File: src/rtl/instr_queue.sv
// -----------------------------------------------------------------------------
// instr_queue
//   Dual-issue instruction FIFO sitting between fetch and decode. Fetch may
//   push up to two words per cycle and decode may pop up to two. Each word is
//   predecoded as it enters so that the word following any branch/jump is
//   tagged as a delay-slot instruction, even when the pair straddles cycles.
//   A flush drops every entry together with that cycle's push and pop.
//
// Ports
//   clk, reset              clock; synchronous active-high reset
//   flush                   clear all entries, ignore this cycle's push/pop
//   in_valid[1:0]           push mask (00, 01, 11); slot 0 is older
//   in_instr0/1, in_pc0/1   pushed instruction words and their PCs
//   in_adel0/1              fetch address-error flag per pushed word
//   in_ready                at least two free entries
//   out_valid[1:0]          [0]: one or more entries, [1]: two or more
//   out_instr0/1, out_pc0/1 head / head+1 entry, zero when not valid
//   out_delay0/1            delay-slot flag of head / head+1, zero when not valid
//   out_adel0/1             address-error flag of head / head+1, zero when not valid
//   out_pop[1:0]            pop mask (00, 01, 11)
//   count                   occupancy
//
// Handshake: a push is taken on a posedge when in_ready=1 and in_valid is 01
// or 11; in_ready depends only on the registered count, so a pop in the same
// cycle never frees room for that cycle's push. A pop is taken when out_pop is
// 01 with out_valid[0]=1 or 11 with out_valid[1]=1; any other nonzero mask is
// ignored. Pushed words become visible on out_* the cycle after the push.
// -----------------------------------------------------------------------------
module instr_queue #(
    parameter int DEPTH = 8
) (
    input  logic                       clk,
    input  logic                       reset,
    input  logic                       flush,
    input  logic [1:0]                 in_valid,
    input  logic [31:0]                in_instr0,
    input  logic [31:0]                in_instr1,
    input  logic [31:0]                in_pc0,
    input  logic [31:0]                in_pc1,
    input  logic                       in_adel0,
    input  logic                       in_adel1,
    output logic                       in_ready,
    output logic [1:0]                 out_valid,
    output logic [31:0]                out_instr0,
    output logic [31:0]                out_instr1,
    output logic [31:0]                out_pc0,
    output logic [31:0]                out_pc1,
    output logic                       out_delay0,
    output logic                       out_delay1,
    output logic                       out_adel0,
    output logic                       out_adel1,
    input  logic [1:0]                 out_pop,
    output logic [$clog2(DEPTH):0]     count
);

    localparam int AW = $clog2(DEPTH);
    localparam int CW = AW + 1;

    // Entry storage. Contents are only observed through valid-gated outputs,
    // so the array needs no reset.
    logic [31:0]   r_instr [DEPTH];
    logic [31:0]   r_pc    [DEPTH];
    logic          r_adel  [DEPTH];
    logic          r_delay [DEPTH];

    logic [AW-1:0] r_head;
    logic [AW-1:0] r_tail;
    logic [CW-1:0] r_count;
    // Branch status of the youngest word pushed so far; carries the
    // delay-slot marking across cycle boundaries and idle cycles.
    logic          r_last_br;

    logic [CW-1:0] w_free;
    logic [CW-1:0] w_push_n;
    logic [CW-1:0] w_pop_n;
    logic [AW-1:0] w_tail1;
    logic [AW-1:0] w_head1;
    logic          w_br0;
    logic          w_br1;

    // Branch/jump predecode on opcode and, for SPECIAL, the function field.
    function automatic logic is_branch(input logic [5:0] op, input logic [5:0] funct);
        logic br;
        br = 1'b0;
        case (op)
            6'b000100, 6'b000101, 6'b000001, 6'b000111,
            6'b000110, 6'b000010, 6'b000011: br = 1'b1;
            6'b000000: br = (funct == 6'b001000) || (funct == 6'b001001);
            default:   br = 1'b0;
        endcase
        return br;
    endfunction

    // A word that faulted on fetch is never treated as a branch.
    assign w_br0 = !in_adel0 && is_branch(in_instr0[31:26], in_instr0[5:0]);
    assign w_br1 = !in_adel1 && is_branch(in_instr1[31:26], in_instr1[5:0]);

    assign w_free   = CW'(DEPTH) - r_count;
    assign in_ready = (w_free >= CW'(2));

    always_comb begin
        w_push_n = '0;
        if (in_ready) begin
            if (in_valid == 2'b01)      w_push_n = CW'(1);
            else if (in_valid == 2'b11) w_push_n = CW'(2);
        end
    end

    always_comb begin
        w_pop_n = '0;
        if (out_pop == 2'b01 && r_count >= CW'(1))      w_pop_n = CW'(1);
        else if (out_pop == 2'b11 && r_count >= CW'(2)) w_pop_n = CW'(2);
    end

    // Pointers are AW bits wide, so +1 wraps modulo DEPTH.
    assign w_tail1 = r_tail + AW'(1);
    assign w_head1 = r_head + AW'(1);

    always_ff @(posedge clk) begin
        if (reset || flush) begin
            r_head    <= '0;
            r_tail    <= '0;
            r_count   <= '0;
            r_last_br <= 1'b0;
        end else begin
            r_head  <= r_head + AW'(w_pop_n);
            r_tail  <= r_tail + AW'(w_push_n);
            r_count <= r_count + w_push_n - w_pop_n;
            if (w_push_n == CW'(2))      r_last_br <= w_br1;
            else if (w_push_n == CW'(1)) r_last_br <= w_br0;
        end
    end

    always_ff @(posedge clk) begin
        if (!reset && !flush && w_push_n != '0) begin
            r_instr[r_tail] <= in_instr0;
            r_pc[r_tail]    <= in_pc0;
            r_adel[r_tail]  <= in_adel0;
            r_delay[r_tail] <= r_last_br;
            if (w_push_n == CW'(2)) begin
                r_instr[w_tail1] <= in_instr1;
                r_pc[w_tail1]    <= in_pc1;
                r_adel[w_tail1]  <= in_adel1;
                r_delay[w_tail1] <= w_br0;
            end
        end
    end

    assign count        = r_count;
    assign out_valid[0] = (r_count >= CW'(1));
    assign out_valid[1] = (r_count >= CW'(2));

    assign out_instr0 = out_valid[0] ? r_instr[r_head]  : 32'd0;
    assign out_pc0    = out_valid[0] ? r_pc[r_head]     : 32'd0;
    assign out_delay0 = out_valid[0] ? r_delay[r_head]  : 1'b0;
    assign out_adel0  = out_valid[0] ? r_adel[r_head]   : 1'b0;
    assign out_instr1 = out_valid[1] ? r_instr[w_head1] : 32'd0;
    assign out_pc1    = out_valid[1] ? r_pc[w_head1]    : 32'd0;
    assign out_delay1 = out_valid[1] ? r_delay[w_head1] : 1'b0;
    assign out_adel1  = out_valid[1] ? r_adel[w_head1]  : 1'b0;

endmodule

File: config.mk
export PLATFORM = ihp-sg13g2
export DESIGN_NAME = instr_queue
export DESIGN_NICKNAME = d
export VERILOG_FILES = /design/src/rtl/instr_queue.sv
export SDC_FILE = /design/constraint.sdc
export NUM_CORES = 1
export LEC_CHECK = 0
export ABC_AREA = 1
export ABC_CLOCK_PERIOD_IN_PS = 3300
export BUFFER_PORTS_ARGS = -buffer_cell sg13g2_buf_2
export CORE_ASPECT_RATIO = 1.2
export CORE_MARGIN = 22
export CORE_UTILIZATION = 55
export DETAILED_ROUTE_END_ITERATION = 7
export GPL_TIMING_DRIVEN = 0
export PLACE_DENSITY = 0.82
export SETUP_SLACK_MARGIN = 0.2
export SLEW_MARGIN = 20
export SYNTH_ARGS = -nofsm -noshare
export SYNTH_HDL_FRONTEND = slang
export SYNTH_SLANG_ARGS = --single-unit
File: constraint.sdc
create_clock -name clk -period 3.3 [get_ports clk]
set_clock_uncertainty 0.05 [all_clocks]
set_input_delay 0.33 -clock clk [delete_from_list [all_inputs] [get_ports clk]]
set_output_delay 0.33 -clock clk [all_outputs]
set_load 0.01 [all_outputs]
==> reports/metrics.cfg, run 1 <==
[clock_tree]
clockBufferDepth = 3
cts_sinks = 539
numCtsBuffers = 85
cts_root_buffer = buf_16
cts_tree = done
holdBufCountCts = 0
cts.reportedPaths.clkPinSlew_ns = 0.03
h-tree-depth = 4
clock_latency_ns = 0.34

[setup_path]
crit_chain = buf_1, nand2_1, inv_1, buf_2, buf_1, buf_2, buf_2, buf_1, buf_4, a22oi_1, a221oi_1, buf_2
end_kind = primary output
cp.required_ns = 2.92
slowest_delay_ns = 0.40
critical_path_buf_inv_count = 9
arrival_ns = 2.74
r2r_cells = 16
r2r-start = count[2]$_SDFF_PP0_
path_delay_family = buffers and inverters
path_class = reg2out
crit_slowest_cell = a221oi_1
cp-start-kind = flop
rr_endpoint = r_instr[6][7]$_DFFE_PP_
cp_common_cell = buf_2
worstPathMaxFanout = 8
rrSetupSlack_ns = 0.66

[global_route]
grt_use_total_pct = 23.63
overflow = 0
grt_pass1_wl_um = 331300
antenna_found_initial = 1
grt_max_degree = 17
first_global_vias = 34950

[routing]
drc = 0
drt_first_pass_iters = 6
drtIter0Drc = 6644
wl_per_cell_um = 51.06
via_count = 39310
viasPerCell = 8.051
ant_nets = 0
routed_wl_um = 249300

[sta]
fin_tns_setup_ns = 0
finalHoldViolCount = 0
period_needed_ns = 3.121
fin_crit_sh_pct = 94.58
slew_headroom_pct = 74.99
grt_setup_unrepaired = yes
drv_slew = 0
holdWs_ns = 0.1731
tightest_slew_ns = 0.6272
fin_ws_ns = 0.1790
max_freq_mhz = 320.4
report.final.setup_viol = 0
drv_fanout = 1

[logic_synthesis]
synth_xor_area_share_pct = 0.05133
yosys-top-cells-area = dfrbpq_1, a22oi_1, o21ai_1
yosysTopAreaCellShare_pct = 46.69
yosysMostFrequentCell = a22oi_1
synth_cells = 3736
syn_area_per_cell_um2 = 15.15
syn_area_um2 = 56590
synthMuxAreaShare_pct = 0
yosysUniqueCellTypes = 30
synth_compound_area_share_pct = 28.80
yosys.area_share.simple_pct = 10.94
synth_top_cells_by_count = a22oi_1, dfrbpq_1, inv_1, o21ai_1, buf_1
ys_ff_latch = 539
synth_comb_area_leader = compound AO/OA/AOI/OAI gates
synthFlopType = dfrbpq_1
synth_seq_area_share_pct = 46.69
ys_warn_count = 1
synth_area_leader_cell = dfrbpq_1

[die]
die-area_um2 = 133200
core_area_um2 = 101700
die-width_um = 336.8
nWellTaps = 0
die_height_um = 395.4
start_util_pct = 55.67
std_cell_rows = 92
ios = 276

[placed_design]
dp_hpwl_um = 193200
preCtsSetupSlack_ns = 0.1048
placement.io_buffers = 145
place_congestion = 0.5851
placed_cells = 4781

[finish]
fin_cells = 4882
drive_above_1_share_pct = 10.90
fillers = 4901
fin_nets = 5008
final_util_pct = 67.94
area_growth_pct = 22.05
n_antenna_cell = 0

[power]
power.density_nw_per_um2 = 281.7
ir_drop_mv = 8.231
p_leak_nw = 2498

[worst_hold_path]
hold-path-endpoint = r_adel[0]$_DFFE_PP_
hold_path.class = in2reg
hp-start = in_adel0
whs_path_depth = 3

[run_status]
failed_checks = max-fanout violations
status = finished with violations

[run]
drv_cap = 0

[routing by layer]
metal / track usage [%] / up-vias / wire length, µm
Metal1: - / 15750 / -
Metal3: 34.76 / 5273 / 97240
Metal2: 47.68 / 17160 / 79140
Metal4: 11.18 / 1122 / 58080
Metal5: 3.051 / - / 14810
[power breakdown]
| part | switching [mW] | internal [mW] |
|---|---|---|
| clock network | 2.22 | 4.31 |
| registers | 0.602 | 9.75 |
| logic | 1.58 | 0.983 |
[final cells by class]
cell class	count	area (µm²)	area share (%)
Tie cell	539	3912	5.664
Clock buffer	98	4445	6.436
Buffer	496	5169	7.484
Sequential cell	539	26410	38.23
Multi-Input combinational cell	2251	22550	32.65
Inverter	449	2475	3.583
Timing Repair Buffer	510	4113	5.955
[flip-flops by register name, summed over array words and instances, names as in the netlist]
signal	cells
r_head	3
r_tail	3
r_adel	8
r_delay	8
r_pc	256
r_last_br	1
count	4
r_instr	256
[cell families after synthesis]
family | count (synthesis)
simple gates | 709
other cells | 1
compound gates | 1540
xor+xnor | 2
buf+inv | 945
flops | 539
[cell usage in the layout (no fill, tap or decap), types with 8 or more instances in the layout]
| master | Yosys | final |
|---|---|---|
| nand2_2 | 9 | 9 |
| inv_2 | 14 | 14 |
| a21oi_1 | 67 | 66 |
| buf_2 | 77 | 260 |
| nand4_1 | 8 | 8 |
| buf_4 | 63 | 73 |
| nor2_2 | 11 | 11 |
| buf_8 | 59 | 60 |
| nor3_1 | 9 | 9 |
| inv_1 | 434 | 434 |
| o21ai_1 | 422 | 422 |
| a221oi_1 | 120 | 120 |
| nand2_1 | 254 | 254 |
| and2_1 | 20 | 20 |
| dfrbpq_1 | 539 | 539 |
| a22oi_1 | 928 | 928 |
| tiehi | 1 | 539 |
| nor2_1 | 50 | 50 |
| nand3_1 | 274 | 274 |
| buf_16 | 0 | 98 |
| buf_1 | 297 | 613 |
| and3_1 | 64 | 64 |
[worst max-delay path by stage]
stage                     slack, ns  depth (start not counted)        endpoint            startpoint
after floorplan                1.86                          9     out_pc0[29]  r_head[0]$_SDFF_PP0_
after global placement         0.70                          9  out_instr1[28]  r_head[1]$_SDFF_PP0_
after detailed placement       0.10                         14     out_pc1[23]  r_head[0]$_SDFF_PP0_
after CTS                      0.21                         11  out_instr1[28]  r_head[0]$_SDFF_PP0_
after global routing           0.18                         12  out_instr0[22]  r_head[0]$_SDFF_PP0_
final                          0.18                         12  out_instr0[27]  r_head[0]$_SDFF_PP0_
[timing repair]
item                                    CTS  global route
hold endpoints to repair                  0             0
resized for setup                        27            35
pin swaps                                 0             5
endpoints found under the setup margin   97            67
setup buffers                             0             1
[worst register-to-register path: stages (launching register included)]
cell	delay [ns]
dfrbpq_1	0.19
buf_8	0.09
nand2_2	0.04
inv_1	0.04
nand2_2	0.03
nand2_1	0.06
nor2b_2	0.08
nand2_2	0.14
nor2_1	0.27
nand2_2	0.17
nor2_2	0.17
buf_8	0.12
buf_1	0.41
buf_8	0.20
buf_1	0.25
a22oi_1	0.11
o21ai_1	0.08
[metrics by stage]
step	instance area [µm²]	total power [mW]
finish	69070	19.46
global route	69070	19.76
CTS	68930	19.18
detailed placement	64440	12.80
global placement	61810	12.60
floorplan	60490	11.63
Note: power is estimated with default switching activity, not from simulation.
==> inputs of run 2 (changes only) <==
- MAX_ROUTING_LAYER: default -> Metal4
==> reports/metrics.cfg, run 2 (synthesis gave the netlist of run 1 again) <==
[run_status]
status = finished with violations
failed_checks = design-rule violations, max-fanout violations

[sta]
max_freq_mhz = 314.9  ; -1.7%
fin_ws_ns = 0.1242  ; -0.05476 ns
period_needed_ns = 3.176  ; +0.05476 ns
fin_tns_setup_ns = 0  ; unchanged
fin_crit_sh_pct = 96.24  ; +1.7 points
holdWs_ns = 0.05423  ; -0.1189 ns
drv_fanout = 1  ; unchanged
tightest_slew_ns = 0.7854  ; +0.1582 ns
finalHoldViolCount = 0  ; unchanged
slew_headroom_pct = 68.68  ; -6.3 points
drv_slew = 0  ; unchanged
grt_setup_unrepaired = yes
report.final.setup_viol = 0  ; unchanged

[power]
finalPower_mw = 19.52  ; +0.33%
ir_drop_mv = 8.035  ; -2.4%
power.density_nw_per_um2 = 282.2  ; +0.18%
p_leak_nw = 2496  ; about the same

[clock_tree]
h-tree-depth = 4  ; unchanged
cts_tree = done
cts_sinks = 539  ; unchanged
clock_latency_ns = 0.39  ; +0.05 ns
numCtsBuffers = 85  ; unchanged
clockBufferDepth = 3  ; unchanged
cts.reportedPaths.clkPinSlew_ns = 0.03  ; about the same
cts_root_buffer = buf_16

[die]
start_util_pct = 55.67  ; unchanged
die_height_um = 395.4  ; unchanged
die-area_um2 = 133200  ; unchanged
die-width_um = 336.8  ; unchanged
core_area_um2 = 101700  ; unchanged
std_cell_rows = 92  ; unchanged
ios = 276  ; unchanged
nWellTaps = 0  ; unchanged

[finish]
area_growth_pct = 22.23
drive_above_1_share_pct = 11.20  ; +0.30 points
postLayoutCellArea_um2 = 69170  ; +0.15%
fin_nets = 5009  ; +0.020%
fillers = 4885  ; -0.33%
mostFrequentLayoutCells = a22oi_1, buf_1, dfrbpq_1, tiehi, inv_1
reg_top3 = r_instr: 256 flops, r_pc: 256 flops
final_common_cell = a22oi_1

[routing]
wl_per_cell_um = 52.06  ; +2.0%
routed_wl_um = 254300  ; +2.0%
viasPerCell = 8.246  ; +2.4%
drc = 308  ; +308
drtIter0Drc = 8589  ; +29%
via_count = 40270  ; +2.5%
ant_nets = 0  ; unchanged
drt_first_pass_iters = 8  ; +2

[setup_path]
worstPathMaxFanout = 8  ; unchanged
path_delay_family = buffers and inverters
critical_path_buf_inv_count = 7  ; -2
cp.required_ns = 2.92  ; about the same
end_kind = primary output
slowest_delay_ns = 0.40  ; about the same
cp_common_cell = buf_1
arrival_ns = 2.80  ; +0.06 ns
crit_chain = buf_1, nor2_1, buf_1, buf_2, buf_1, buf_1, buf_1, a22oi_1, and2_1, a221oi_1, buf_2
path_class = reg2out
cp-start-kind = flop
crit_slowest_cell = buf_1

[placed_design]
placed_cell_area_um2 = 64440  ; unchanged
dp_hpwl_um = 193200  ; unchanged
placement.io_buffers = 145  ; unchanged
preCtsSetupSlack_ns = 0.1048  ; unchanged
place_congestion = 0.7329  ; +25%

[worst_hold_path]
hold_path.class = in2reg

[run]
drv_cap = 0  ; unchanged

[global_route]
overflow = 0  ; unchanged
grt_pass1_wl_um = 337800  ; +1.9%
antenna_found_initial = 1  ; unchanged
grt_use_total_pct = 33.06  ; +9.4 points
grt_max_degree = 17  ; unchanged
first_global_vias = 34900  ; -0.13%

run 2: cell type report:
type / instances / area (µm²) / share of cell area [%]
multi-input combinational: 2251 / 22560 / 32.61
timing repair buffer: 511 / 4175 / 6.036
buffer: 496 / 5195 / 7.510
inverter: 449 / 2475 / 3.578
clock buffer: 98 / 4445 / 6.427
antenna: 1 / 5.443 / 0.007869
tie: 539 / 3912 / 5.656
sequential: 539 / 26410 / 38.17
run 2: repair_timing:
action | 4_1_cts | 5_1_grt
setup buffers | 0 | 1
endpoints found under the hold margin | 0 | 1
pin swaps | 0 | 6
endpoints found under the setup margin | 97 | 104
hold buffers | 0 | 1
gates resized for setup | 27 | 58
run 2: routing by layer:
| layer | global-route usage, % | wire, µm |
|---|---|---|
| Metal5 | - | 0 |
| Metal4 | 8.058 | 59720 |
| Metal3 | 38.62 | 113900 |
| Metal2 | 51.04 | 80610 |
run 2: worst min-delay path: cells and delay by family:
family / cells / cell delay [ns]
buffers and inverters: 1 / 0.07
AO/OA/AOI/OAI: 2 / 0.13
run 2: through the flow:
stage | std cells | util [%]
floorplan | 4274 | -
global placement | 4419 | 60.80
detailed placement | 4781 | 63.39
CTS | 4879 | 67.81
global route | 4884 | 68.04
finish | 4884 | 68.04
run 2: final timing paths:
check / startpoint / end / slack (ns) / cells past startpoint
max reg2reg: count[2]$_SDFF_PP0_ / r_instr[6][28]$_DFFE_PP_ / 0.56 / 16
min reg2reg: r_instr[5][18]$_DFFE_PP_ / r_instr[5][18]$_DFFE_PP_ / 0.26 / 2
max: r_head[0]$_SDFF_PP0_ / out_instr1[28] / 0.12 / 11
min: in_instr1[5] / r_instr[3][5]$_DFFE_PP_ / 0.05 / 3
run 2: report_power, final:
group	internal [mW]	switching (mW)
Sequential	9.75	0.609
Combinational	0.987	1.63
Clock	4.31	2.23
